===== src/rtl/alu_pkg.sv =====
// Shared ALU encodings and arbiter state type for the shared-ALU arbiter.
package alu_pkg;

    // ALUOp codes as presented to ALU_Ctrl
    localparam logic [2:0] ALUOP_BEQ    = 3'b001;
    localparam logic [2:0] ALUOP_R_TYPE = 3'b010;
    localparam logic [2:0] ALUOP_ADDI   = 3'b100;
    localparam logic [2:0] ALUOP_SLTI   = 3'b101;
    localparam logic [2:0] ALUOP_LUI    = 3'b110;
    localparam logic [2:0] ALUOP_ORI    = 3'b111;

    // funct codes decoded by ALU_Ctrl when ALUOp is R_type
    localparam logic [5:0] FUNCT_ADD = 6'b100000;
    localparam logic [5:0] FUNCT_SUB = 6'b100010;
    localparam logic [5:0] FUNCT_AND = 6'b100100;
    localparam logic [5:0] FUNCT_OR  = 6'b100101;
    localparam logic [5:0] FUNCT_SLT = 6'b101010;

    typedef enum logic [1:0] {
        ST_IDLE = 2'd0,
        ST_EXEC = 2'd1,
        ST_RESP = 2'd2
    } arb_state_e;

endpackage


===== src/rtl/rr_arbiter2.sv =====
// Two-way round-robin grant: a lone requester wins, a tie goes to ptr_i.
module rr_arbiter2 (
    input  logic [1:0] valid_i,
    input  logic       ptr_i,
    output logic [1:0] grant_o
);

    // One-hot grant; ties resolved by the round-robin pointer
    always_comb begin
        grant_o = valid_i;
        if (valid_i == 2'b11) begin
            grant_o = ptr_i ? 2'b10 : 2'b01;
        end
    end

endmodule


===== src/rtl/alu_share_arbiter.sv =====
// Shares one ALU between two requesters: round-robin grant, registered
// operands to the ALU, result/zero held until the owner accepts them.
module alu_share_arbiter
    import alu_pkg::*;
#(
    parameter int DATA_W  = 32,
    parameter int ALU_LAT = 1
) (
    input  logic              clk_i,
    input  logic              rst_i,
    input  logic              req0_valid_i,
    output logic              req0_ready_o,
    input  logic [2:0]        req0_aluop_i,
    input  logic [5:0]        req0_funct_i,
    input  logic [DATA_W-1:0] req0_src1_i,
    input  logic [DATA_W-1:0] req0_src2_i,
    input  logic              req1_valid_i,
    output logic              req1_ready_o,
    input  logic [2:0]        req1_aluop_i,
    input  logic [5:0]        req1_funct_i,
    input  logic [DATA_W-1:0] req1_src1_i,
    input  logic [DATA_W-1:0] req1_src2_i,
    output logic              rsp0_valid_o,
    input  logic              rsp0_ready_i,
    output logic [DATA_W-1:0] rsp0_result_o,
    output logic              rsp0_zero_o,
    output logic              rsp1_valid_o,
    input  logic              rsp1_ready_i,
    output logic [DATA_W-1:0] rsp1_result_o,
    output logic              rsp1_zero_o,
    output logic [2:0]        alu_op_o,
    output logic [5:0]        alu_funct_o,
    output logic [DATA_W-1:0] alu_src1_o,
    output logic [DATA_W-1:0] alu_src2_o,
    input  logic [DATA_W-1:0] alu_result_i,
    input  logic              alu_zero_i,
    output logic              busy_o
);

    localparam int CW = (ALU_LAT < 1) ? 1 : $clog2(ALU_LAT + 1);
    localparam logic [CW-1:0] CNT_LAST = CW'(ALU_LAT - 1);

    arb_state_e        state_q, state_d;
    logic              rr_ptr_q, rr_ptr_d;
    logic [CW-1:0]     cnt_q, cnt_d;
    logic              owner_q, owner_d;
    logic [2:0]        op_q, op_d;
    logic [5:0]        funct_q, funct_d;
    logic [DATA_W-1:0] src1_q, src1_d;
    logic [DATA_W-1:0] src2_q, src2_d;
    logic [DATA_W-1:0] res_q, res_d;
    logic              zero_q, zero_d;

    logic [1:0] grant;
    logic       own_rsp_ready;

    rr_arbiter2 u_rr (
        .valid_i (
            {req1_valid_i, req0_valid_i}
        ),
        .ptr_i   (rr_ptr_q),
        .grant_o (grant)
    );

    assign req0_ready_o  = (state_q == ST_IDLE) & grant[0];
    assign req1_ready_o  = (state_q == ST_IDLE) & grant[1];
    assign own_rsp_ready = owner_q ? rsp1_ready_i : rsp0_ready_i;

    // Next-state: grant in IDLE, count ALU hold cycles in EXEC, wait for accept in RESP
    always_comb begin
        state_d  = state_q;
        rr_ptr_d = rr_ptr_q;
        cnt_d    = cnt_q;
        owner_d  = owner_q;
        op_d     = op_q;
        funct_d  = funct_q;
        src1_d   = src1_q;
        src2_d   = src2_q;
        res_d    = res_q;
        zero_d   = zero_q;
        case (state_q)
            ST_IDLE: begin
                if (grant[0] | grant[1]) begin
                    owner_d = grant[1];
                    op_d    = grant[1] ? req1_aluop_i : req0_aluop_i;
                    funct_d = grant[1] ? req1_funct_i : req0_funct_i;
                    src1_d  = grant[1] ? req1_src1_i  : req0_src1_i;
                    src2_d  = grant[1] ? req1_src2_i  : req0_src2_i;
                    cnt_d   = '0;
                    state_d = ST_EXEC;
                end
            end
            ST_EXEC: begin
                // Counter tops out at ALU_LAT, which fits CW bits, so no wrap
                cnt_d = cnt_q + 1'b1;
                if (cnt_q == CNT_LAST) begin
                    res_d   = alu_result_i;
                    zero_d  = alu_zero_i;
                    state_d = ST_RESP;
                end
            end
            ST_RESP: begin
                if (own_rsp_ready) begin
                    rr_ptr_d = ~owner_q;
                    state_d  = ST_IDLE;
                end
            end
            default: state_d = ST_IDLE;
        endcase
    end

    // State and data registers, synchronous active-low reset
    always_ff @(posedge clk_i) begin
        if (!rst_i) begin
            state_q  <= ST_IDLE;
            rr_ptr_q <= 1'b0;
            cnt_q    <= '0;
            owner_q  <= 1'b0;
            op_q     <= '0;
            funct_q  <= '0;
            src1_q   <= '0;
            src2_q   <= '0;
            res_q    <= '0;
            zero_q   <= 1'b0;
        end else begin
            state_q  <= state_d;
            rr_ptr_q <= rr_ptr_d;
            cnt_q    <= cnt_d;
            owner_q  <= owner_d;
            op_q     <= op_d;
            funct_q  <= funct_d;
            src1_q   <= src1_d;
            src2_q   <= src2_d;
            res_q    <= res_d;
            zero_q   <= zero_d;
        end
    end

    // ALU sees the latched operation only while executing
    assign alu_op_o    = (state_q == ST_EXEC) ? op_q    : '0;
    assign alu_funct_o = (state_q == ST_EXEC) ? funct_q : '0;
    assign alu_src1_o  = (state_q == ST_EXEC) ? src1_q  : '0;
    assign alu_src2_o  = (state_q == ST_EXEC) ? src2_q  : '0;

    assign rsp0_valid_o  = (state_q == ST_RESP) & ~owner_q;
    assign rsp1_valid_o  = (state_q == ST_RESP) &  owner_q;
    assign rsp0_result_o = owner_q ? '0 : res_q;
    assign rsp1_result_o = owner_q ? res_q : '0;
    assign rsp0_zero_o   = ~owner_q & zero_q;
    assign rsp1_zero_o   =  owner_q & zero_q;

    assign busy_o = (state_q != ST_IDLE);

endmodule


===== config.mk =====
export PLATFORM = ihp-sg13g2
export DESIGN_NAME = alu_share_arbiter
export DESIGN_NICKNAME = d
export VERILOG_FILES = /design/src/rtl/alu_pkg.sv /design/src/rtl/rr_arbiter2.sv /design/src/rtl/alu_share_arbiter.sv
export SDC_FILE = /design/constraint.sdc
export NUM_CORES = 1
export LEC_CHECK = 0
export BUFFER_PORTS_ARGS = -buffer_cell sg13g2_buf_2
export CORE_ASPECT_RATIO = 0.9
export CORE_MARGIN = 25
export CORE_UTILIZATION = 45
export DETAILED_ROUTE_END_ITERATION = 16
export PLACE_DENSITY = 0.74
export SLEW_MARGIN = 40
export SYNTH_ARGS = -nofsm -noshare
export SYNTH_HDL_FRONTEND = slang
export SYNTH_HIERARCHICAL = 1
export SYNTH_SLANG_ARGS = --single-unit

===== constraint.sdc =====
create_clock -name clk_i -period 1.3 [get_ports clk_i]
set_clock_uncertainty 0.15 [all_clocks]
set_input_delay 0.195 -clock clk_i [delete_from_list [all_inputs] [get_ports clk_i]]
set_output_delay 0.195 -clock clk_i [all_outputs]
set_load 0.01 [all_outputs]

=== Word-level counts from Yosys, hierarchy flattened ===
Cells that the tools add are included.

* Add/sub/neg operators: 1
* $mul: 0
* Divide/modulo/power cells: 0
* Magnitude comparators: 0
* Equality and inequality tests: 6
* Shift-type cells: 0
* Multiplexer cells: 19
* Bitwise gates (word level): 9
* Reduce and logical (&&, ||, !) cells: 8

{| class="wikitable"
|+ Operators with widths
! cell !! count
|-
| two-way mux 32 bit || 6
|-
| two-way mux 6 bit || 2
|-
| two-way mux 2 bit || 5
|-
| AND reduction 2 bit || 4
|-
| AND 1 bit || 6
|-
| two-way mux 3 bit || 2
|-
| case mux 2 bit (3 select lines) || 1
|-
| == test 2 bit, second input constant || 2
|-
| != test 2 bit, second input constant || 2
|-
| nonzero test 2 bit || 2
|-
| AND reduction 3 bit || 1
|-
| == test 2 x 1 -> 1 bit, second input constant || 1
|-
| zero test 2 bit || 1
|-
| two-way mux 1 bit || 2
|-
| != test 2 x 1 -> 1 bit, second input constant || 1
|-
| NOT 1 bit || 2
|-
| case mux 1 bit (2 select lines) || 1
|-
| adder 1 bit, second input constant || 1
|-
| OR 1 bit || 1
|}

* Register bits after elaboration: 111
* Bits in latches: 0
* RAM bits: 0
* Memory bits (read-only): 0
* Input bits: 185
* Output and inout port bits: 144
* Word-level logic and storage cells: 53
* Memories: 0

=== Depth between registers and ports, before layout ===
Gate-level depths: netlist of run 1.

* Depth after elaboration: 5
* Mapped depth: 8

=== By module ===
Netlist of run 1, hierarchy kept.

{| class="wikitable"
|+ Modules (own cells, without submodules)
! module !! instances !! cells each !! area each (sq um)
|-
| alu_share_arbiter || 1 || 760 || 13673.3
|-
| rr_arbiter2 || 1 || 4 || 32.7
|}

=== Worst setup path before layout of run 1 ===
No wires, ideal clock.

* Path type: register to register
* From: register rr_ptr_q
* To: register op_q[0]
* Data arrival time: 905 ps
* Required time: 1019 ps
* Setup slack: 114 ps
* Stages on the path, launching flop included: 9
* Clock period less this slack: 1186 ps
* Path through: dfrbpq_1 nand2b_1 and2_1 buf_8 buf_16 buf_4 mux2_1 nor3_2 nor3_2

* Word-level cells in the longest chain between the ends: 4

{| class="wikitable"
|+ Ends and longest elaborated chain
! element !! line !! source
|-
| start, declared || alu_share_arbiter.sv:44 || <nowiki>logic rr_ptr_q, rr_ptr_d;</nowiki>
|-
| start signal, assigned || alu_share_arbiter.sv:127 || <nowiki>rr_ptr_q <= rr_ptr_d;</nowiki>
|-
| two-way mux 2 bit (*) || rr_arbiter2.sv:12 || <nowiki>grant_o = ptr_i ? 2'b10 : 2'b01;</nowiki>
|-
| two-way mux 2 bit (*) || rr_arbiter2.sv:11 || <nowiki>if (valid_i == 2'b11) begin</nowiki>
|-
| via grant[1] || alu_share_arbiter.sv:54 || <nowiki>logic [1:0] grant;</nowiki>
|-
| OR 1 bit || alu_share_arbiter.sv:83 || <nowiki>if (grant[0] | grant[1]) begin</nowiki>
|-
| AND reduction 2 bit (no line) || -- ||
|-
| end signal, assigned || alu_share_arbiter.sv:130 || <nowiki>op_q <= op_d;</nowiki>
|-
| end, declared || alu_share_arbiter.sv:47 || <nowiki>logic [2:0] op_q, op_d;</nowiki>
|}

Mark *: on every way through the listed nets, which the timed path passes. The rest lies on a longest branch.
A chain may end at the register's enable or synchronous reset.

=== Worst setup path in the final report of run 1 ===
* From: register state_q[0]
* To: output alu_src1_o[26]

* Word-level cells in the longest chain between the ends: 2

{| class="wikitable"
|+ Ends and longest elaborated chain
! element !! line !! source
|-
| start, declared || alu_share_arbiter.sv:43 || <nowiki>arb_state_e state_q, state_d;</nowiki>
|-
| start signal, assigned || alu_share_arbiter.sv:126 || <nowiki>state_q <= state_d;</nowiki>
|-
| == test 2 x 1 -> 1 bit || alu_share_arbiter.sv:142 || <nowiki>assign alu_src1_o = (state_q == ST_EXEC) ? src1_q : '0;</nowiki>
|-
| two-way mux 32 bit || alu_share_arbiter.sv:142 ||
|-
| end, declared || alu_share_arbiter.sv:33 || <nowiki>output logic [DATA_W-1:0] alu_src1_o,</nowiki>
|}

Every way passes these cells.

==> results of run 1 <==
==> what timing repair did <==
action                                 in CTS  in global routing
endpoints found under the hold margin      36                  0
gates resized for setup                    50                 91
setup endpoints to repair                 157                214
hold buffers                               35                  0
setup buffers                              12                  9
pin swaps                                   4                  9
==> synthesized netlist by cell type <==
cell type	instances	area share
nor2b_2	1	0.00093
buf_8	24	0.041
a21oi_2	8	0.0085
nand3b_1	33	0.031
buf_1	20	0.011
o21ai_1	35	0.023
a21oi_1	104	0.069
nand2_1	2	0.0011
or2_2	1	0.00079
and2_1	108	0.071
buf_16	13	0.043
nor2_1	3	0.0016
nand2b_1	6	0.0040
nor2b_1	34	0.023
buf_4	14	0.015
inv_8	1	0.0013
dfrbpq_1	111	0.40
nor2_2	2	0.0016
a21o_1	1	0.00093
nand3_1	1	0.00066
mux2_1	73	0.097
inv_1	4	0.0016
inv_2	1	0.00053
buf_2	15	0.0099
nor3_2	91	0.11
nor3_1	56	0.037
and3_1	1	0.00093
tiehi	1	0.00053
==> stage by stage <==
step | utilization | TNS [ps] | hold WS [ps] | setup slack, ps
global placement | 0.590 | -2090 | 127 | -112
floorplan | - | 0 | 116 | 114
finish | 0.676 | -5650 | 43.9 | -88.8
CTS | 0.652 | -6120 | 20.6 | -109
global route | 0.676 | -16410 | 25.9 | -173
detailed placement | 0.590 | -4200 | 133 | -149
==> tightest hold or removal path, cell delays in order <==
cell and delay, ps:
buf_2 50, nand2_1 70, nor2_1 70, nor3_1 60
==> path summary, 6_finish.rpt <==
check,from,endpoint,slack [ps],cells after the start
max,state_q[0]$_SDFFE_PN0P_,alu_src1_o[26],-90,6
max reg2reg,rr_ptr_q$_SDFFE_PN0P_,src1_q[15]$_SDFFE_PN0P_,-60,9
min,rsp1_ready_i,rr_ptr_q$_SDFFE_PN0P_,40,4
min reg2reg,src2_q[19]$_SDFFE_PN0P_,src2_q[19]$_SDFFE_PN0P_,130,2
==> registers in the layout, indices dropped and copies added, names as in the netlist <==
name / count
zero_q: 1
owner_q: 1
state_q: 2
op_q: 3
funct_q: 6
cnt_q: 1
src1_q: 32
res_q: 32
src2_q: 32
rr_ptr_q: 1
==> per-layer routing <==
layer,global-route usage,up-vias,wire length [microns]
Metal1,-,3779,-
Metal2,0.243,3342,21400
Metal3,0.153,124,17200
Metal4,0.00176,0,905
Metal5,0,-,0
==> area by class of cell <==
cell class / count / area (sq um) / area share
Clock inverter: 1 / 5.44 / 0.000270
Sequential cell: 111 / 5440 / 0.270
Tie cell: 111 / 806 / 0.0400
Clock buffer: 17 / 749 / 0.0372
Timing Repair Buffer: 531 / 6270 / 0.311
Multi-Input combinational cell: 560 / 6820 / 0.339
Inverter: 6 / 47.2 / 0.00234
==> power by group through the flow <==
stage | sequential [mW] | clock, mW | combinational (mW)
after floorplan | 5.34 | 0 | 1.97
after global placement | 5.40 | 0 | 2.49
after detailed placement | 5.41 | 0 | 2.53
after CTS | 5.37 | 2.87 | 2.84
after global routing | 5.42 | 3.00 | 3.30
final | 5.39 | 2.82 | 3.06
==> kinds of logic (layout without fill, tap and decap cells) <==
kind of cell,count (synthesis),count (layout),share of synthesized area
AOI/OAI and AO/OA,148,148,0.101
DFF,111,111,0.397
buffers and inverters,92,555,0.123
other,1,111,0.000530
and+or+nand+nor,339,339,0.282
muxes,73,73,0.0966
==> results_dict.tcl, run 1 <==
set metrics [dict create \
    status "finished, violations left" \
    violations "fanout limit, setup timing" \
    final_antenna_net_count 0 \
    die_h_microns 216 \
    hold_violations 0 \
    insertion_delay_ps 300 \
    clk_root_buffer_cell "buf_8" \
    mostFrequentLayoutCells "buf_2 (355), tiehi (111), dfrbpq_1 (108), and2_1 (107), nor3_2 (105)" \
    path_buf_inv 4 \
    ys_seq_area_frac 0.397 \
    die-area_sq_um 50400 \
    tapCellCount 0 \
    p_int_mw 8.70 \
    fillCellCount 1391 \
    p_sw_mw 2.58 \
    cts_buffers 17 \
    critical_path.max_stage_delay_ps 180 \
    io_buffers 328 \
    gp_congestion 0.608 \
    max_freq_mhz 720 \
    p_per_area_nw_per_um2 560 \
    drive_above_1_share 0.456 \
    cts_buffer_depth 2 \
    p_seq_frac 0.478 \
    slowest_stage "dfrbpq_2" \
    cts_tree "done" \
    worstPathCellList "nor2b_2 -> buf_8 -> buf_16 -> buf_8 -> and2_1 -> buf_2" \
    finalWirelength_microns 39500 \
    start_util 0.460 \
    synth-seq-cells 111 \
    leakagePower_nw 797 \
    dr.pass1.iters 4 \
    area_growth_pct 46.9 \
    final.setup.worst_slack_ps -88.8 \
    power_mw 11.3 \
    startpoint_type "register" \
    period_share 1.07 \
    nets 1523 \
    core-area_sq_um 29800 \
    dpl_cell_area_sq_um 17600 \
    synth_warnings 4 \
    fin_cells 1337 \
    drv_fanout 1 \
    wire_per_inst_microns 29.6 \
    grt_max_degree 17 \
    critPathTopFamily "buffers and inverters" \
    critPathRequiredTime_ps 950 \
    clockPowerShare 0.250 \
    drt-initial-drc-count 394 \
    rsz0062_at_grt "yes" \
    diodes 0 \
    grt.overflow.total 0 \
    pwr-share-comb 0.272 \
    fin_area_sq_um 20100 \
    io_pins 329 \
    htree_levels 4 \
    worst_slew_pin_slew_ps 220 \
    num_vias 7245 \
    synth.distinct_cells 28 \
    post_drt_via_cell_ratio 5.42 \
    max-cap-violations 0 \
    dp_hpwl_microns 30400 \
    max-slew-margin-rel 0.912 \
    synth_area_sq_um 13700 \
    antenna_found_initial 0 \
    setup_viol 120 \
    gr-usage-all-layers 0.0967 \
    grt_pass1_vias 7498 \
    final_max_slew_viol_count 0 \
    drc_errors 0 \
    grt_pass1_wl_microns 54900 \
    cpMostUsedCell "buf_8" \
    path_max_fanout 8 \
    place_inst 1263 \
    arrival_ps 1040 \
    synthCells 764 \
    irDropWorstVdd_uv 8100 \
    final_common_cell "buf_2" \
    netSwitchingFraction 0.229 \
    die_w_microns 234 \
    holdCritPathClass "in -> reg" \
    finalCriticalPeriod_ps 1390 \
    critPathCaptureType "output port" \
    synth_area_per_cell_sq_um 17.9 \
    path_class "reg -> out" \
    clock_sinks 111 \
    path_clk_slew_ps 30 \
    rows 43 \
]
No activity file was read; power rests on OpenSTA's default activity.
==> run 2: changes to the inputs <==
--- a/config.mk
+++ b/config.mk
@@ -6,11 +6,14 @@
 export NUM_CORES = 1
 export LEC_CHECK = 0
 export BUFFER_PORTS_ARGS = -buffer_cell sg13g2_buf_2
+export CELL_PAD_IN_SITES_DETAIL_PLACEMENT = 0
+export CELL_PAD_IN_SITES_GLOBAL_PLACEMENT = 1
 export CORE_ASPECT_RATIO = 0.9
 export CORE_MARGIN = 25
-export CORE_UTILIZATION = 45
+export CORE_UTILIZATION = 40
 export DETAILED_ROUTE_END_ITERATION = 16
-export PLACE_DENSITY = 0.74
+export GPL_ROUTABILITY_DRIVEN = 0
+export PLACE_DENSITY_LB_ADDON = 0.1
 export SLEW_MARGIN = 40
 export SYNTH_ARGS = -nofsm -noshare
 export SYNTH_HDL_FRONTEND = slang
==> run 2 against run 1 <==
Net effect: sequential power about the same; routed wire length is 0.76% lower; maximum frequency down 6.2%; global-route usage down 0.82 points; the flow still finishes with violations (fanout limit, setup timing); register-to-register slack worse by 50 ps; critical path depth unchanged; clock-buffer cell count unchanged.
==> results_dict.tcl, run 2 (synthesis gave the netlist of run 1 again) <==
set metrics [dict create \
    min_path_cells 4 \
    startpoint_type "register" \
    grt.overflow.total 0 \
    core-area_sq_um 33800 \
    status "finished, violations left" \
    num_vias 7098 \
    path_buf_inv 4 \
    grt_pass1_wl_microns 56200 \
    reg2reg_depth 13 \
    r2r-start "state_q[0]$_SDFFE_PN0P_" \
    leakagePower_nw 965 \
    period_share 1.14 \
    dr.pass1.iters 4 \
    final_common_cell "buf_2" \
    fillCellCount 1716 \
    finalWirelength_microns 39200 \
    critPathTopFamily "buffers and inverters" \
    gr-usage-all-layers 0.0885 \
    max_freq_mhz 675 \
    rsz0062_at_grt "yes" \
    dp_hpwl_microns 30800 \
    post_drt_via_cell_ratio 5.17 \
    max-cap-violations 0 \
    die-area_sq_um 55300 \
    path_clk_slew_ps 30 \
    critical_path.max_stage_delay_ps 180 \
    reg_top3 "res_q x32, src1_q x32, src2_q x32" \
    holdCritPathClass "in -> reg" \
    cts_buffer_depth 2 \
    cpMostUsedCell "buf_8" \
    drive_above_1_share 0.515 \
    drc_errors 0 \
    drt-initial-drc-count 228 \
    die_w_microns 245 \
    slowest_stage "dfrbpq_2" \
    rows 46 \
    htree_levels 4 \
    finalCriticalPeriod_ps 1480 \
    setup_viol 147 \
    dpl_cell_area_sq_um 17500 \
    grt_max_degree 17 \
    clock_sinks 111 \
    path_class "reg -> out" \
    crit_start "state_q[0]$_SDFFE_PN0P_" \
    drv_fanout 1 \
    fin_area_sq_um 21800 \
    hold_violations 0 \
    tns_ps -10930 \
    arrival_ps 1140 \
    worstPathCellList "nor2b_2 -> buf_8 -> buf_16 -> buf_8 -> and2_1 -> buf_2" \
    die_h_microns 226 \
    nets 1558 \
    wire_per_inst_microns 28.6 \
    max-slew-margin-rel 0.897 \
    holdPathEnd "state_q[1]$_SDFFE_PN0P_" \
    hp-start "rsp1_ready_i" \
    critPathRequiredTime_ps 950 \
    start_util 0.405 \
    violations "fanout limit, setup timing" \
    io_pins 329 \
    p_per_area_nw_per_um2 539 \
    clk_root_buffer_cell "buf_8" \
    insertion_delay_ps 300 \
    cts_buffers 17 \
    cts_tree "done" \
    reg2reg_to "owner_q$_SDFFE_PN0P_" \
    irDropWorstVdd_uv 14200 \
    final_max_slew_viol_count 0 \
    final_antenna_net_count 0 \
    tapCellCount 0 \
    worst_slew_pin_slew_ps 259 \
    mostFrequentLayoutCells "buf_2 (348), nor3_2 (125), tiehi (111), dfrbpq_1 (107), and2_1 (106)" \
    diodes 0 \
    grt_pass1_vias 7861 \
    io_buffers 328 \
    area_growth_pct 59.2 \
    final.setup.worst_slack_ps -180 \
    critPathCaptureType "output port" \
    worst-r2r-setup-slack_ps -110 \
    path_max_fanout 6 \
    antenna_found_initial 0 \
]
-- run 2: cell count changes in the layout (fill, tap and decap cells not counted), sizes merged --
cell  previous run  this run
buf            513       548
-- run 2: metrics by stage --
stage / utilization / setup slack (ps) / instances / total power, mW / hold slack (ps)
after floorplan: - / 114 / 874 / 7.31 / 116
after global placement: 0.519 / -54.7 / 1266 / 7.85 / 127
after detailed placement: 0.519 / -76.1 / 1268 / 7.88 / 131
after CTS: 0.583 / -187 / 1346 / 11.1 / 6.69
after global routing: 0.645 / -266 / 1372 / 12.2 / 27.1
final: 0.645 / -180 / 1372 / 11.7 / 19.7
-- run 2: per-layer routing --
layer,track usage,routed length (microns),vias to the layer above
Metal2,0.209,21200,3208
Metal1,-,-,3856
Metal3,0.151,17900,34
Metal4,0,147,0
Metal5,0,0,-
-- run 2: repair_timing --
item,CTS,global route
pin swaps,12,77
gates resized for setup,78,253
hold buffers,35,0
setup buffers,25,31
endpoints found under the hold margin,37,0
endpoints found under the setup margin,161,212
-- run 2: power breakdown --
| group | internal [mW] | total (mW) | switching, mW |
|---|---|---|---|
| registers | 5.20 | 5.40 | 0.198 |
| logic | 2.00 | 3.52 | 1.52 |
| clock network | 1.85 | 2.83 | 0.983 |
-- run 2: layout make-up --
type | count | area (sq um) | share of cell area
Multi-Input combinational cell | 560 | 7210 | 0.330
Clock inverter | 1 | 5.44 | 0.000250
Inverter | 6 | 65.3 | 0.00299
Clock buffer | 17 | 749 | 0.0344
Timing Repair Buffer | 566 | 7540 | 0.345
Sequential cell | 111 | 5450 | 0.250
Tie cell | 111 | 806 | 0.0369
-- run 2: how the worst max path moves through the flow --
stage	to	depth (start not counted)
finish	alu_src2_o[3]	6
global route	alu_src2_o[3]	6
CTS	alu_src2_o[15]	5
detailed placement	src1_q[17]$_SDFFE_PN0P_	8
global placement	src2_q[17]$_SDFFE_PN0P_	9
floorplan	op_q[0]$_SDFFE_PN0P_	8
-- run 2: worst register-to-register path, stage by stage, from the launching register on --
cell and delay [ps]:
dfrbpq_2 180, buf_1 90, buf_1 80, nor2_2 100, buf_8 100, nand2_2 70
buf_1 80, buf_1 60, buf_1 60, buf_1 70, buf_1 60, buf_1 60
buf_1 60, a21oi_1 50
==> run 3: changes to the inputs <==
--- a/config.mk
+++ b/config.mk
@@ -10,12 +10,11 @@
 export CELL_PAD_IN_SITES_GLOBAL_PLACEMENT = 1
 export CORE_ASPECT_RATIO = 0.9
 export CORE_MARGIN = 25
-export CORE_UTILIZATION = 40
+export CORE_UTILIZATION = 39
 export DETAILED_ROUTE_END_ITERATION = 16
 export GPL_ROUTABILITY_DRIVEN = 0
 export PLACE_DENSITY_LB_ADDON = 0.1
 export SLEW_MARGIN = 40
 export SYNTH_ARGS = -nofsm -noshare
 export SYNTH_HDL_FRONTEND = slang
-export SYNTH_HIERARCHICAL = 1
 export SYNTH_SLANG_ARGS = --single-unit
==> run 3 against run 2 <==
Net effect: sequential power fell by 1%; maximum frequency rose by 5.1%; critical endpoint is now alu_src1_o[1]; core utilization barely moved; worst hold slack improved by 24 ps; synthesized cell count increased by 13%; sequential share of layout area barely moved; the flow still finishes with violations (fanout limit, setup timing).
==> results_dict.tcl, run 3 <==
set metrics [dict create \
    final_antenna_net_count 0 \
    synth.most_common_cell "a221oi_1" \
    worst_slew_pin_slew_ps 197 \
    final_max_slew_viol_count 0 \
    reg_top3 "res_q x32, src1_q x32, src2_q x32" \
    grt_max_degree 17 \
    grt_pass1_vias 8847 \
    setup_viol 85 \
    synthFlopType "dfrbpq_1" \
    htree_levels 4 \
    irDropWorstVdd_uv 14700 \
    die_h_microns 225 \
    core-area_sq_um 33800 \
    post-synth-top-area-fraction 0.408 \
    yosys-top-cells-area "dfrbpq_1 (41%), a221oi_1 (16%), and2_1 (7.3%), o21ai_1 (7.3%), nor2_1 (4.2%)" \
    path_class "reg -> out" \
    drive_above_1_share 0.372 \
    cts_buffer_depth 2 \
    synth.distinct_cells 24 \
    post_drt_via_cell_ratio 5.47 \
    finalCriticalPeriod_ps 1410 \
    max-slew-margin-rel 0.921 \
    io_buffers 328 \
    synth_area_sq_um 13300 \
    synth-seq-cells 111 \
    insertion_delay_ps 300 \
    finalWirelength_microns 44300 \
    final.setup.worst_slack_ps -108 \
    holdCritPathClass "in -> reg" \
    cpMostUsedCell "buf_8" \
    tapCellCount 0 \
    status "finished, violations left" \
    die-area_sq_um 55200 \
    p_per_area_nw_per_um2 524 \
    io_pins 329 \
    path_max_fanout 5 \
    critPathCaptureType "output port" \
    ys_seq_area_frac 0.408 \
    period_share 1.08 \
    slowest_stage "dfrbpq_2" \
    startpoint_type "register" \
    nets 1730 \
    worstPathCellList "nand2b_2 -> buf_8 -> buf_1 -> buf_8 -> nor2_2 -> buf_2" \
    dp_hpwl_microns 35200 \
    cts_tree "done" \
    path_clk_slew_ps 30 \
    drv_fanout 1 \
    antenna_found_initial 0 \
    clock_sinks 111 \
    max_freq_mhz 710 \
    gr-usage-all-layers 0.101 \
    arrival_ps 1060 \
    die_w_microns 245 \
    fin_cells 1544 \
    hold_violations 0 \
    clk_root_buffer_cell "buf_8" \
    num_vias 8446 \
    leakagePower_nw 941 \
    final_common_cell "buf_2" \
    critical_path.max_stage_delay_ps 190 \
    post-place-ws_ps -4.08 \
    synth_warnings 1 \
    tns_ps -5150 \
    max-cap-violations 0 \
    place_inst 1386 \
    rsz0062_at_grt "yes" \
    path_buf_inv 4 \
    drt-initial-drc-count 387 \
    post-route-util 0.645 \
    critPathRequiredTime_ps 950 \
    area_growth_pct 63.5 \
    start_util 0.395 \
    synthCells 862 \
    synth_area_per_cell_sq_um 15.5 \
    grt.overflow.total 0 \
    drc_errors 0 \
    mostFrequentLayoutCells "buf_2 (365), a221oi_1 (146), tiehi (111), dlygate4sd3_1 (109), buf_1 (109)" \
    violations "fanout limit, setup timing" \
    yosysTopAreaCell "dfrbpq_1" \
    critPathTopFamily "buffers and inverters" \
    grt_pass1_wl_microns 64200 \
    cts_buffers 17 \
    wire_per_inst_microns 28.7 \
    synth_commonest_cells "a221oi_1 (146), dfrbpq_1 (111), and2_1 (108), o21ai_1 (108), nor2_1 (77)" \
    diodes 0 \
    dr.pass1.iters 4 \
    rows 46 \
]
-- run 3: changes by cell type after synthesis, moves of 3 or more --
cell	before	now
a21oi_1	104	37
a21oi_2	8	0
a221oi_1	0	146
buf_1	20	29
buf_16	13	10
buf_2	15	44
buf_8	24	13
inv_1	4	76
mux2_1	73	0
nor2_1	3	77
nor2b_1	34	38
nor3_1	56	2
nor3_2	91	0
o21ai_1	35	108
-- run 3: logic make-up after synthesis --
logic type	count (synthesis)	share of synthesized area
other	1	0.000544
DFF	111	0.408
buffers and inverters	189	0.151
and+or+nand+nor	270	0.183
AOI/OAI and AO/OA	291	0.257
-- run 3: final cells by class --
cell class | count | area (sq um)
clock buffer | 17 | 749
multi-input combinational | 561 | 6250
tie | 111 | 806
clock inverter | 1 | 5.44
sequential | 111 | 5450
timing repair buffer | 665 | 8130
inverter | 78 | 434
fill | 1760 | 12000
-- run 3: report_power, final --
| group | internal [mW] | switching (mW) |
|---|---|---|
| sequential | 5.21 | 0.110 |
| combinational | 1.76 | 1.51 |
| clock | 1.85 | 0.999 |
| total | 8.81 | 2.62 |
-- run 3: repair_timing --
item                       CTS  global route
pin swaps                    3             8
hold buffers               109             0
hold endpoints to repair   109             0
setup endpoints to repair  130           204
resized for setup           65           156
setup buffers               11            21
-- run 3: worst paths after layout --
check,end,startpoint,slack (ps),cells after the start
max,alu_src1_o[1],state_q[1]$_SDFFE_PN0P_,-110,6
max reg2reg,res_q[0]$_SDFFE_PN0P_,state_q[1]$_SDFFE_PN0P_,30,7
min,cnt_q$_SDFFE_PN0P_,req0_valid_i,40,4
min reg2reg,funct_q[1]$_SDFFE_PN0P_,funct_q[1]$_SDFFE_PN0P_,160,2
-- run 3: per-layer routing --
layer / wire (microns) / global-route usage / vias up
Metal5: 6 / 0 / -
Metal4: 838 / 0.000467 / 2
Metal3: 20700 / 0.172 / 158
Metal2: 22800 / 0.238 / 3867
Metal1: - / - / 4419
-- run 3: per-stage QoR --
step	hold slack, ps	power (mW)	area (sq um)
2_1_floorplan	132	6.93	14100
6_report	43.3	11.4	21800
5_1_grt	52.6	11.9	21800
4_1_cts	23.1	11.0	20500
3_3_place_gp	150	7.71	17500
3_5_place_dp	151	7.72	17500
-- run 3: worst min-delay path: cells and delay by family --
kind,cells,cell delay (ps)
simple gates,2,120
compound gates,1,60
buf+inv,1,80
